File: config.mk
export PLATFORM = ihp-sg13g2
export DESIGN_NAME = fetch_pc_ctrl
export DESIGN_NICKNAME = d
export VERILOG_FILES = /design/src/rtl/fetch_pc_ctrl.sv
export SDC_FILE = /design/constraint.sdc
export NUM_CORES = 1
export LEC_CHECK = 0
export BUFFER_PORTS_ARGS = -buffer_cell sg13g2_buf_4
export CAP_MARGIN = 30
export CORE_ASPECT_RATIO = 0.8
export CORE_UTILIZATION = 50
export CTS_BUF_LIST = sg13g2_buf_16
export DETAILED_ROUTE_END_ITERATION = 7
export GPL_TIMING_DRIVEN = 0
export PLACE_DENSITY = 0.86
export SLEW_MARGIN = 20
export SYNTH_ARGS = -nofsm -noshare
export SYNTH_HDL_FRONTEND = slang
export SYNTH_SLANG_ARGS = --single-unit
export TNS_END_PERCENT = 10
File: constraint.sdc
create_clock -name clk -period 1.4 [get_ports clk]
set_input_delay 0.07 -clock clk [delete_from_list [all_inputs] [get_ports clk]]
set_output_delay 0.07 -clock clk [all_outputs]
set_load 0.01 [all_outputs]
File: src/rtl/fetch_pc_ctrl.sv
// Fetch-stage PC sequencer: holds the fetch PC and picks the next one from
// sequential, branch target, jump target or hold. Each taken redirect
// starts a timed flush of younger instructions and bumps a saturating
// redirect counter.
module fetch_pc_ctrl #(
  parameter int                    PC_WIDTH     = 16,
  parameter logic [PC_WIDTH-1:0]   RESET_PC     = '0,
  parameter int                    INSTR_BYTES  = 2,
  parameter int                    FLUSH_CYCLES = 1,
  parameter int                    CNT_WIDTH    = 8
) (
  input  logic                 clk,
  input  logic                 rst_n,
  input  logic                 stall,
  input  logic                 brchValid,
  input  logic                 jmpSel,
  input  logic [PC_WIDTH-1:0]  brchTgt,
  input  logic                 jmpValid,
  input  logic [PC_WIDTH-1:0]  jmpTgt,
  input  logic                 haltReq,
  output logic [PC_WIDTH-1:0]  pc,
  output logic [PC_WIDTH-1:0]  pcPlus,
  output logic                 fetchValid,
  output logic                 flush,
  output logic                 halted,
  output logic [CNT_WIDTH-1:0] redirCnt
);

  typedef enum logic [1:0] {BOOT, RUN, FLUSH, HALTED} state_t;

  // Flush length is limited to 1..7, so three bits hold the bubble count.
  localparam logic [2:0]          FLUSH_LOAD = 3'(FLUSH_CYCLES);
  localparam logic [PC_WIDTH-1:0] PC_INC     = PC_WIDTH'(INSTR_BYTES);

  state_t                state_reg, state_next;
  logic [PC_WIDTH-1:0]   pc_reg, pc_next;
  logic [2:0]            fcnt_reg, fcnt_next;
  logic [CNT_WIDTH-1:0]  rcnt_reg, rcnt_next;

  logic                  redirect;
  logic [PC_WIDTH-1:0]   target;
  logic [PC_WIDTH-1:0]   pc_plus_w;
  logic [CNT_WIDTH-1:0]  rcnt_sat;

  // A jump always wins over a taken conditional branch.
  assign redirect  = jmpValid | (brchValid & jmpSel);
  assign target    = jmpValid ? jmpTgt : brchTgt;
  assign pc_plus_w = pc_reg + PC_INC;
  assign rcnt_sat  = (rcnt_reg == '1) ? rcnt_reg : rcnt_reg + CNT_WIDTH'(1);

  // State, PC, flush counter and redirect counter registers.
  always_ff @(posedge clk or negedge rst_n) begin
    if (!rst_n) begin
      state_reg <= BOOT;
      pc_reg    <= RESET_PC;
      fcnt_reg  <= '0;
      rcnt_reg  <= '0;
    end else begin
      state_reg <= state_next;
      pc_reg    <= pc_next;
      fcnt_reg  <= fcnt_next;
      rcnt_reg  <= rcnt_next;
    end
  end

  // Next-state selection: halt beats redirect beats stall beats sequential.
  always_comb begin
    state_next = state_reg;
    pc_next    = pc_reg;
    fcnt_next  = fcnt_reg;
    rcnt_next  = rcnt_reg;
    case (state_reg)
      BOOT: state_next = RUN;
      RUN, FLUSH: begin
        if (haltReq) begin
          state_next = HALTED;
          fcnt_next  = '0;
        end else if (redirect) begin
          // Stall never blocks a redirect; a redirect in FLUSH restarts it.
          pc_next    = target;
          fcnt_next  = FLUSH_LOAD;
          state_next = FLUSH;
          rcnt_next  = rcnt_sat;
        end else if (state_reg == FLUSH) begin
          // PC parks on the target while the bubbles drain.
          fcnt_next = fcnt_reg - 3'd1;
          if (fcnt_reg == 3'd1) begin
            state_next = RUN;
          end
        end else if (!stall) begin
          pc_next = pc_plus_w;
        end
      end
      HALTED: state_next = HALTED;
      default: state_next = BOOT;
    endcase
  end

  assign pc         = pc_reg;
  assign pcPlus     = pc_plus_w;
  assign fetchValid = (state_reg == RUN) & ~stall;
  assign flush      = (state_reg == FLUSH);
  assign halted     = (state_reg == HALTED);
  assign redirCnt   = rcnt_reg;

endmodule

### Yosys cells after proc, flatten, opt, wreduce, memory -nomap -nowiden

Index checks and enable logic that the tools add are counted.
Widths: inputs -> output; s select.

| storage, ports and cells | value |
|---|---|
| register bits | 29 |

| cells by class | value |
|---|---|
| $add $sub $neg | 3 |
| eq/ne operators | 9 |
| mux-type cells | 12 |
| bitwise gates (word level) | 6 |
| reductions and logical operators | 7 |

Operators with widths:

| operator | number |
|---|---|
| $mux 16 | 4 |
| $add 16x2->16 const B | 1 |
| $mux 3 | 3 |
| $add 8x1->8 const B | 1 |
| $eq 8x8->1 const B | 1 |
| $mux 2 | 4 |
| $ne 4x4->1 const B | 2 |
| $reduce_and 4->1 | 2 |
| $pmux 2 s3 | 1 |
| $eq 2x2->1 const B | 2 |
| $ne 2x1->1 const B | 2 |
| $reduce_and 2->1 | 2 |
| $eq 3x1->1 const B | 1 |
| $not 1->1 | 3 |
| $reduce_bool 3->1 | 1 |
| $sub 3x1->3 const B | 1 |
| $and 1x1->1 | 2 |
| $eq 2x1->1 const B | 1 |
| $logic_not 2->1 | 1 |
| $reduce_or 2->1 | 1 |
| $or 1x1->1 | 1 |

### Logic depth before layout (Yosys ltp)

Gate-level depths: netlist (run 1).

| logic depth | value |
|---|---|
| word-level depth | 6 |
| depth in mapped cells | 8 |
| gate-level depth less buffers | 5 |

### Least setup slack after synthesis (run 1)

No wires, ideal clock.

| path | value |
|---|---|
| path kind | reg-to-reg |
| from | register pc_reg[1] (netlist: pc[1]) |
| to | register pc_reg[12] (netlist: pc[12]) |
| library setup time | 0.128 ns |
| arrival | 1.023 ns |
| data required time | 1.272 ns |
| slack | 0.249 ns |
| stages on the path, launching flop included | 7 |
| buffers on the path | 1 |
| clock period less this slack | 1.151 ns |
| cells stage by stage | dfrbpq_1 buf_8 nand4_1 nor2_1 and4_1 o21ai_1 a22oi_1 |

| on the way | value |
|---|---|
| longest elaborated chain between the ends | 4 |

RTL lines:

| what | RTL line | RTL |
|---|---|---|
| start, declared | 36 | `logic [PC_WIDTH-1:0] pc_reg, pc_next;` |
| start signal, assigned | 60 | `pc_reg <= pc_next;` |
| $add 16x2->16 | 48 | `assign pc_plus_w = pc_reg + PC_INC;` |
| $mux 16 | 90 | `end else if (!stall) begin` |
| $mux 16 | 84 | `end else if (state_reg == FLUSH) begin` |
| $mux 16 | 78 | `end else if (redirect) begin` |

Every way passes these cells. The select of a mux whose other input is x is not followed.
A chain may end at the register's enable or synchronous reset.

### Worst setup path in the final report (run 1)

| path | value |
|---|---|
| from | register pc_reg[1] (netlist: pc[1]) |
| to | output port pcPlus[15] |

| on the way | value |
|---|---|
| longest elaborated chain between the ends | 1 |

RTL lines:

| what | RTL line | RTL |
|---|---|---|
| $add 16x2->16 | 48 |  |
| end, declared | 22 | `output logic [PC_WIDTH-1:0] pcPlus,` |

Every way passes these cells.

==> flow_summary.ini, run 1 <==
[setup_path]
critical_path_arrival_ns = 1.28
critical_path_class = register to primary output
end_kind = primary output
critPathRequiredTime_ns = 1.33
crit_fanout = 8
critPathLaunchType = register

[yosys]
synth.distinct_cells = 27
synth_area_um2 = 3560
yosysSeqAreaShare = 0.400
yosys.area.top_type = dfrbpq_1
avgSynthCellArea_um2 = 14.0
syn_nets = 293
synthCells = 254
synthTopCellsByArea = dfrbpq_1 40%, a21oi_1 6.9%, o21ai_1 6.4%
yosysWarnings = 1
synth-seq-cells = 29
netlist.area_leader.share = 0.400

[cells_and_area]
final_layout_size_suffix_gt1_frac = 0.287
largest_reg_flops = 16
multi_input_area_um2 = 1870
antenna_cells = 0
fill_cells = 258
final_net_count = 407
finalNonFillerCells = 369
seq_area_um2 = 1420
areaGrowthSynthToFinish_pct = 50.8

[die]
io_pins = 82
die_w_um = 129
die_h_um = 110
rows = 19
die_area_um2 = 14300
core_area_um2 = 6720
floorplan.initialDensity = 0.529
taps = 0

[power]
p_sw_uw = 764
p_seq_frac = 0.411
power_frac_clock = 0.373
ir_worst_vdd_uv = 6200
switching_share = 0.225
p_leak_nw = 140
comb_power_share = 0.216
p_int_mw = 2.63
power_density_nw_per_um2 = 632

[clocking]
clk_path_buf_depth = 2
hold_buffers = 0
clock-root-buffer = buf_16
tritoncts = built
path_clk_slew_ns = 0.02
cts.sinks = 29
cts.htree.levels = 3
clock_latency_ns = 0.16
numCtsBuffers = 9

[drt]
wl_metal2_um = 5330
vias = 2244
drc_errors = 0
metal4_length_um = 552
first_pass_iters = 4
antenna_left = 0
drt_iter0_drc = 197
vias_per_cell = 6.08
routed_wirelength_um = 10300
wl_metal3_um = 4380
wire_per_inst_um = 27.9

[global_routing]
grt_usage = 0.0978
first_global_vias = 2221
overflow = 0
grt_max_degree = 9
grt_pass1_wl_um = 15400
antenna_found_initial = 0

[hold_path]
hp-class = primary input to register

[sta]
max_freq_mhz = 742
drv_fanout = 0
worstMarginPinSlew_ns = 0.309
relSlewSlack = 0.877
fin_crit_sh = 0.962
grt_setup_unrepaired = true
layout_setup_ws_ns = 0.0528
finalMaxSlewViolations = 0
hold_violations = 0
timing.final.crit_period_ns = 1.35
setup_viol = 0
finClkSkew_ns = 0.00177

[outcome]
status = finished, final reports clean

[placement]
dp_hpwl_um = 8000
io_buffers = 80
dp.cells = 349
place_ws_ns = -0.148
globalplace.congestion = 0.578

[flow_run]
drv_cap = 0
[synth_stat cells (all sizes together)]
cell type,instances
a221oi,2
and2,5
nor2b,7
nand2b,5
nor2,21
xor2,2
and4,2
inv,25
nand3,9
nand2,21
a21o,9
mux2,3
nand4,6
nor3,7
nor4,2
xnor2,14
or2,2
buf,14
dfrbpq,29
a21oi,28
o21ai,25
a22oi,16
[stage by stage]
| stage | instance area [um2] | hold slack [ns] | util | TNS, ns | total power, mW |
|---|---|---|---|---|---|
| final | 5360 | 0.142 | 0.798 | 0 | 3.39 |
| after CTS | 5300 | 0.131 | 0.788 | -0.00975 | 3.39 |
| after floorplan | 3560 | 0.167 | - | 0 | 1.66 |
| after global routing | 5360 | 0.139 | 0.798 | -0.0289 | 3.51 |
| after detailed placement | 4830 | 0.297 | 0.718 | -1.15 | 2.12 |
| after global placement | 4720 | 0.284 | 0.702 | 0 | 2.08 |
[path summary, 6_finish.rpt]
| path | start | to | slack, ns | depth (start not counted) |
|---|---|---|---|---|
| setup / recovery | pc[1] | pcPlus[15] | 0.05 | 7 |
| hold / removal | jmpTgt[1] | pc[1] | 0.14 | 3 |
| setup reg to reg | state_reg[0] | redirCnt[5] | 0.08 | 7 |
| hold reg to reg | redirCnt[5] | redirCnt[5] | 0.30 | 1 |
| max in group asynchronous | rst_n | redirCnt[7] | 0.83 | 3 |
| min in group asynchronous | rst_n | pc[2] | 0.27 | 2 |
[logic make-up (layout without fill, tap and decap cells)]
kind of cell | after synthesis | count (layout) | share of synthesized area
AND/OR/NAND/NOR | 87 | 87 | 0.213
AO/OA/AOI/OAI | 80 | 80 | 0.226
buffers and inverters | 39 | 154 | 0.0811
flip-flops | 29 | 29 | 0.400
XOR/XNOR | 16 | 16 | 0.0653
multiplexers | 3 | 3 | 0.0153
[cells in the final DEF, fill, tap and decap left out, types with 14 or more instances in the layout]
cell,instances
a21oi_1,26
xnor2_1,14
inv_1,28
nand2_1,21
buf_4,83
dfrbpq_1,29
a22oi_1,16
o21ai_1,25
nor2_1,20
buf_1,28
[repair_timing]
item	in CTS	in global routing
setup buffers	2	6
gates resized for setup	6	3
endpoints found under the setup margin	16	17
pin swaps	2	5
[layer usage]
metal   global-route usage  vias up  share of wire
Metal2               0.248     1018           0.52
Metal4                   0        2          0.054
Metal5                   0        -         0.0029
Metal1                   -     1129              -
Metal3               0.152       95           0.43
[power by group through the flow]
stage          logic [mW]  registers [mW]  clock network [mW]
6_report            0.733            1.39                1.27
5_1_grt             0.789            1.41                1.31
4_1_cts             0.733            1.39                1.27
3_5_place_dp        0.722            1.40                   0
3_3_place_gp        0.691            1.39                   0
2_1_floorplan       0.273            1.39                   0
[area by class of cell]
class | count | area share
clock inverter | 3 | 0.00305
inverter | 25 | 0.0254
clock buffer | 9 | 0.0761
multi-input combinational | 186 | 0.350
timing repair buffer | 103 | 0.252
sequential | 29 | 0.265
buffer | 14 | 0.0284
[worst max-delay path, stage by stage, from the launching register on]
cell and delay, ns:
dfrbpq_1 0.20, buf_8 0.09, nand4_1 0.12, buf_4 0.12
nor3_2 0.15, nand3_1 0.18, xnor2_1 0.13, buf_4 0.13
Power figures use the tool's default switching activity.
==> run 2: changes to the inputs <==
--- a/config.mk
+++ b/config.mk
@@ -10,9 +10,11 @@
 export CORE_ASPECT_RATIO = 0.8
 export CORE_UTILIZATION = 50
 export CTS_BUF_LIST = sg13g2_buf_16
+export CTS_CLUSTER_DIAMETER = 80
 export DETAILED_ROUTE_END_ITERATION = 7
 export GPL_TIMING_DRIVEN = 0
 export PLACE_DENSITY = 0.86
+export REMOVE_ABC_BUFFERS = 1
 export SLEW_MARGIN = 20
 export SYNTH_ARGS = -nofsm -noshare
 export SYNTH_HDL_FRONTEND = slang
==> run 2 against run 1 <==
Against the previous run: via count fell by 2.7%; sequential share of layout area rose by 0.34 points; wire length fell by 9.3%; cell area fell by 0.88%; combinational power fell by 2%; worst hold slack got worse by 0.0081 ns; die area did not move; clock-buffer cell count did not move; critical endpoint is now redirCnt[6]; largest power group unchanged.
==> flow_summary.ini, run 2 (same netlist as run 1, synthesis figures left out) <==
[outcome]
status = finished, final reports clean

[setup_path]
crit_fanout = 8
r2r_cells = 8
critical_path_arrival_ns = 1.37
path_cells = buf_4 > buf_4 > buf_4 > a21oi_2 > buf_4 > buf_2 > nor4_2 > buf_2 > nand4_1 > nor3_1 > a21oi_1
critPathLaunchType = primary input
crit_start = jmpValid
r2r-start = state_reg[0]
crit_top_cell = buf_4
path_delay_family = buffers and inverters
worstPathBufferInverterCount = 6
slowest_delay_ns = 0.18
end_kind = register
critPathRequiredTime_ns = 1.43
slowest_stage = nor4_2
critical_path_class = primary input to register
worst-path-stages = 11

[power]
p_leak_nw = 140
ir_worst_vdd_uv = 5870
p_int_mw = 2.62
switching_share = 0.222
power_density_nw_per_um2 = 634
p_sw_uw = 748
power_frac_clock = 0.372
fin_total_pwr_mw = 3.37
comb_power_share = 0.213
p_seq_frac = 0.416

[cells_and_area]
areaGrowthSynthToFinish_pct = 49.4
antenna_cells = 0
final_layout_size_suffix_gt1_frac = 0.319
fin_util = 0.791
largest_reg_flops = 16
finalInstanceArea_um2 = 5310
layout_commonest_cell = buf_4
final_net_count = 402
final_cell_mix = 86 x buf_4, 28 x inv_1, 27 x a21oi_1

[die]
taps = 0
rows = 19
core_area_um2 = 6720
die_h_um = 110
die_w_um = 129
floorplan.initialDensity = 0.529
io_pins = 82
die_area_um2 = 14300

[sta]
hold_violations = 0
whs_ns = 0.134
grt_setup_unrepaired = true
worstMarginPinSlew_ns = 0.249
finalMaxSlewViolations = 0
drv_fanout = 0
finClkSkew_ns = 0.00330
timing.final.crit_period_ns = 1.34
layout_setup_ws_ns = 0.0621
setup_viol = 0
fin_crit_sh = 0.956
relSlewSlack = 0.901
max_freq_mhz = 747

[clocking]
hold_buffers = 0
numCtsBuffers = 9
cts.sinks = 29
path_clk_slew_ns = 0.02
clock-root-buffer = buf_16
tritoncts = built
clock_latency_ns = 0.16
clk_path_buf_depth = 2
cts.htree.levels = 3

[placement]
placed_cell_area_um2 = 4720
globalplace.congestion = 0.545
dp_hpwl_um = 7160
io_buffers = 81
place_ws_ns = -0.633

[global_routing]
antenna_found_initial = 0
grtUsagemetal3 = 0.140
grt_max_degree = 9
overflow = 0
busiest_layer = Metal2
first_global_vias = 2125
grt_pass1_wl_um = 14300
use_metal4 = 0
use_metal2 = 0.235
grt_usage = 0.0913

[drt]
routed_wirelength_um = 9330
drt_iter0_drc = 120
wire_per_inst_um = 25.6
first_pass_iters = 4
antenna_left = 0
vias_per_cell = 6.00
drc_errors = 0
vias = 2183

[flow_run]
drv_cap = 0

[hold_path]
hp-class = primary input to register
hold_path_depth = 3
min_from = jmpTgt[4]
==> run 2: changes by cell type in the layout (fill, tap and decap cells not counted), moves of 3 or more <==
cell and delta:
buf_1 -11, buf_2 +6, buf_4 +3, buf_8 -3
dfrbpq_1 -3, dfrbpq_2 +3
==> run 2: tightest hold or removal path: stages <==
cell and delay (ns):
buf_4 0.06, a21oi_1 0.07, a21oi_1 0.06
==> run 2: layer usage <==
metal / share of wire / wire, um
Metal2: 0.53 / 4990
Metal3: 0.43 / 3970
Metal4: 0.040 / 370
Metal5: 0 / 0
==> run 2: stage by stage <==
step	cells	TNS, ns
after floorplan	240	-0.0141
after global routing	364	-0.0575
after CTS	360	0
after detailed placement	341	-8.48
after global placement	321	-4.27
final	364	0
==> run 2: timing repair <==
action | 4_1_cts | 5_1_grt
resized for setup | 10 | 12
endpoints found under the hold margin | 0 | 0
pin swaps | 3 | 8
endpoints found under the setup margin | 29 | 20
setup buffers | 8 | 4
==> run 2: area by class of cell <==
class	instances	area, um2
multi-input cells	186	1870
flip-flops and latches	29	1430
fillers	272	1410
repair buffers	112	1450
clock buffers	9	408
inverters	25	136
clock inverters	3	16.3
==> run 2: power groups by stage <==
stage	combinational (mW)	clock [mW]	sequential, mW
after floorplan	0.236	0	1.40
after global placement	0.658	0	1.40
after detailed placement	0.698	0	1.39
after CTS	0.715	1.26	1.39
after global routing	0.774	1.30	1.42
final	0.717	1.25	1.40
==> run 2: path summary, 6_finish.rpt <==
| path | end | slack (ns) |
|---|---|---|
| min in group asynchronous | pc[0] | 0.32 |
| worst min register to register | redirCnt[5] | 0.29 |
| max in group asynchronous | redirCnt[6] | 0.75 |
| worst max register to register | pc[7] | 0.15 |
| worst min-delay path | pc[4] | 0.13 |
| worst max-delay path | redirCnt[6] | 0.06 |
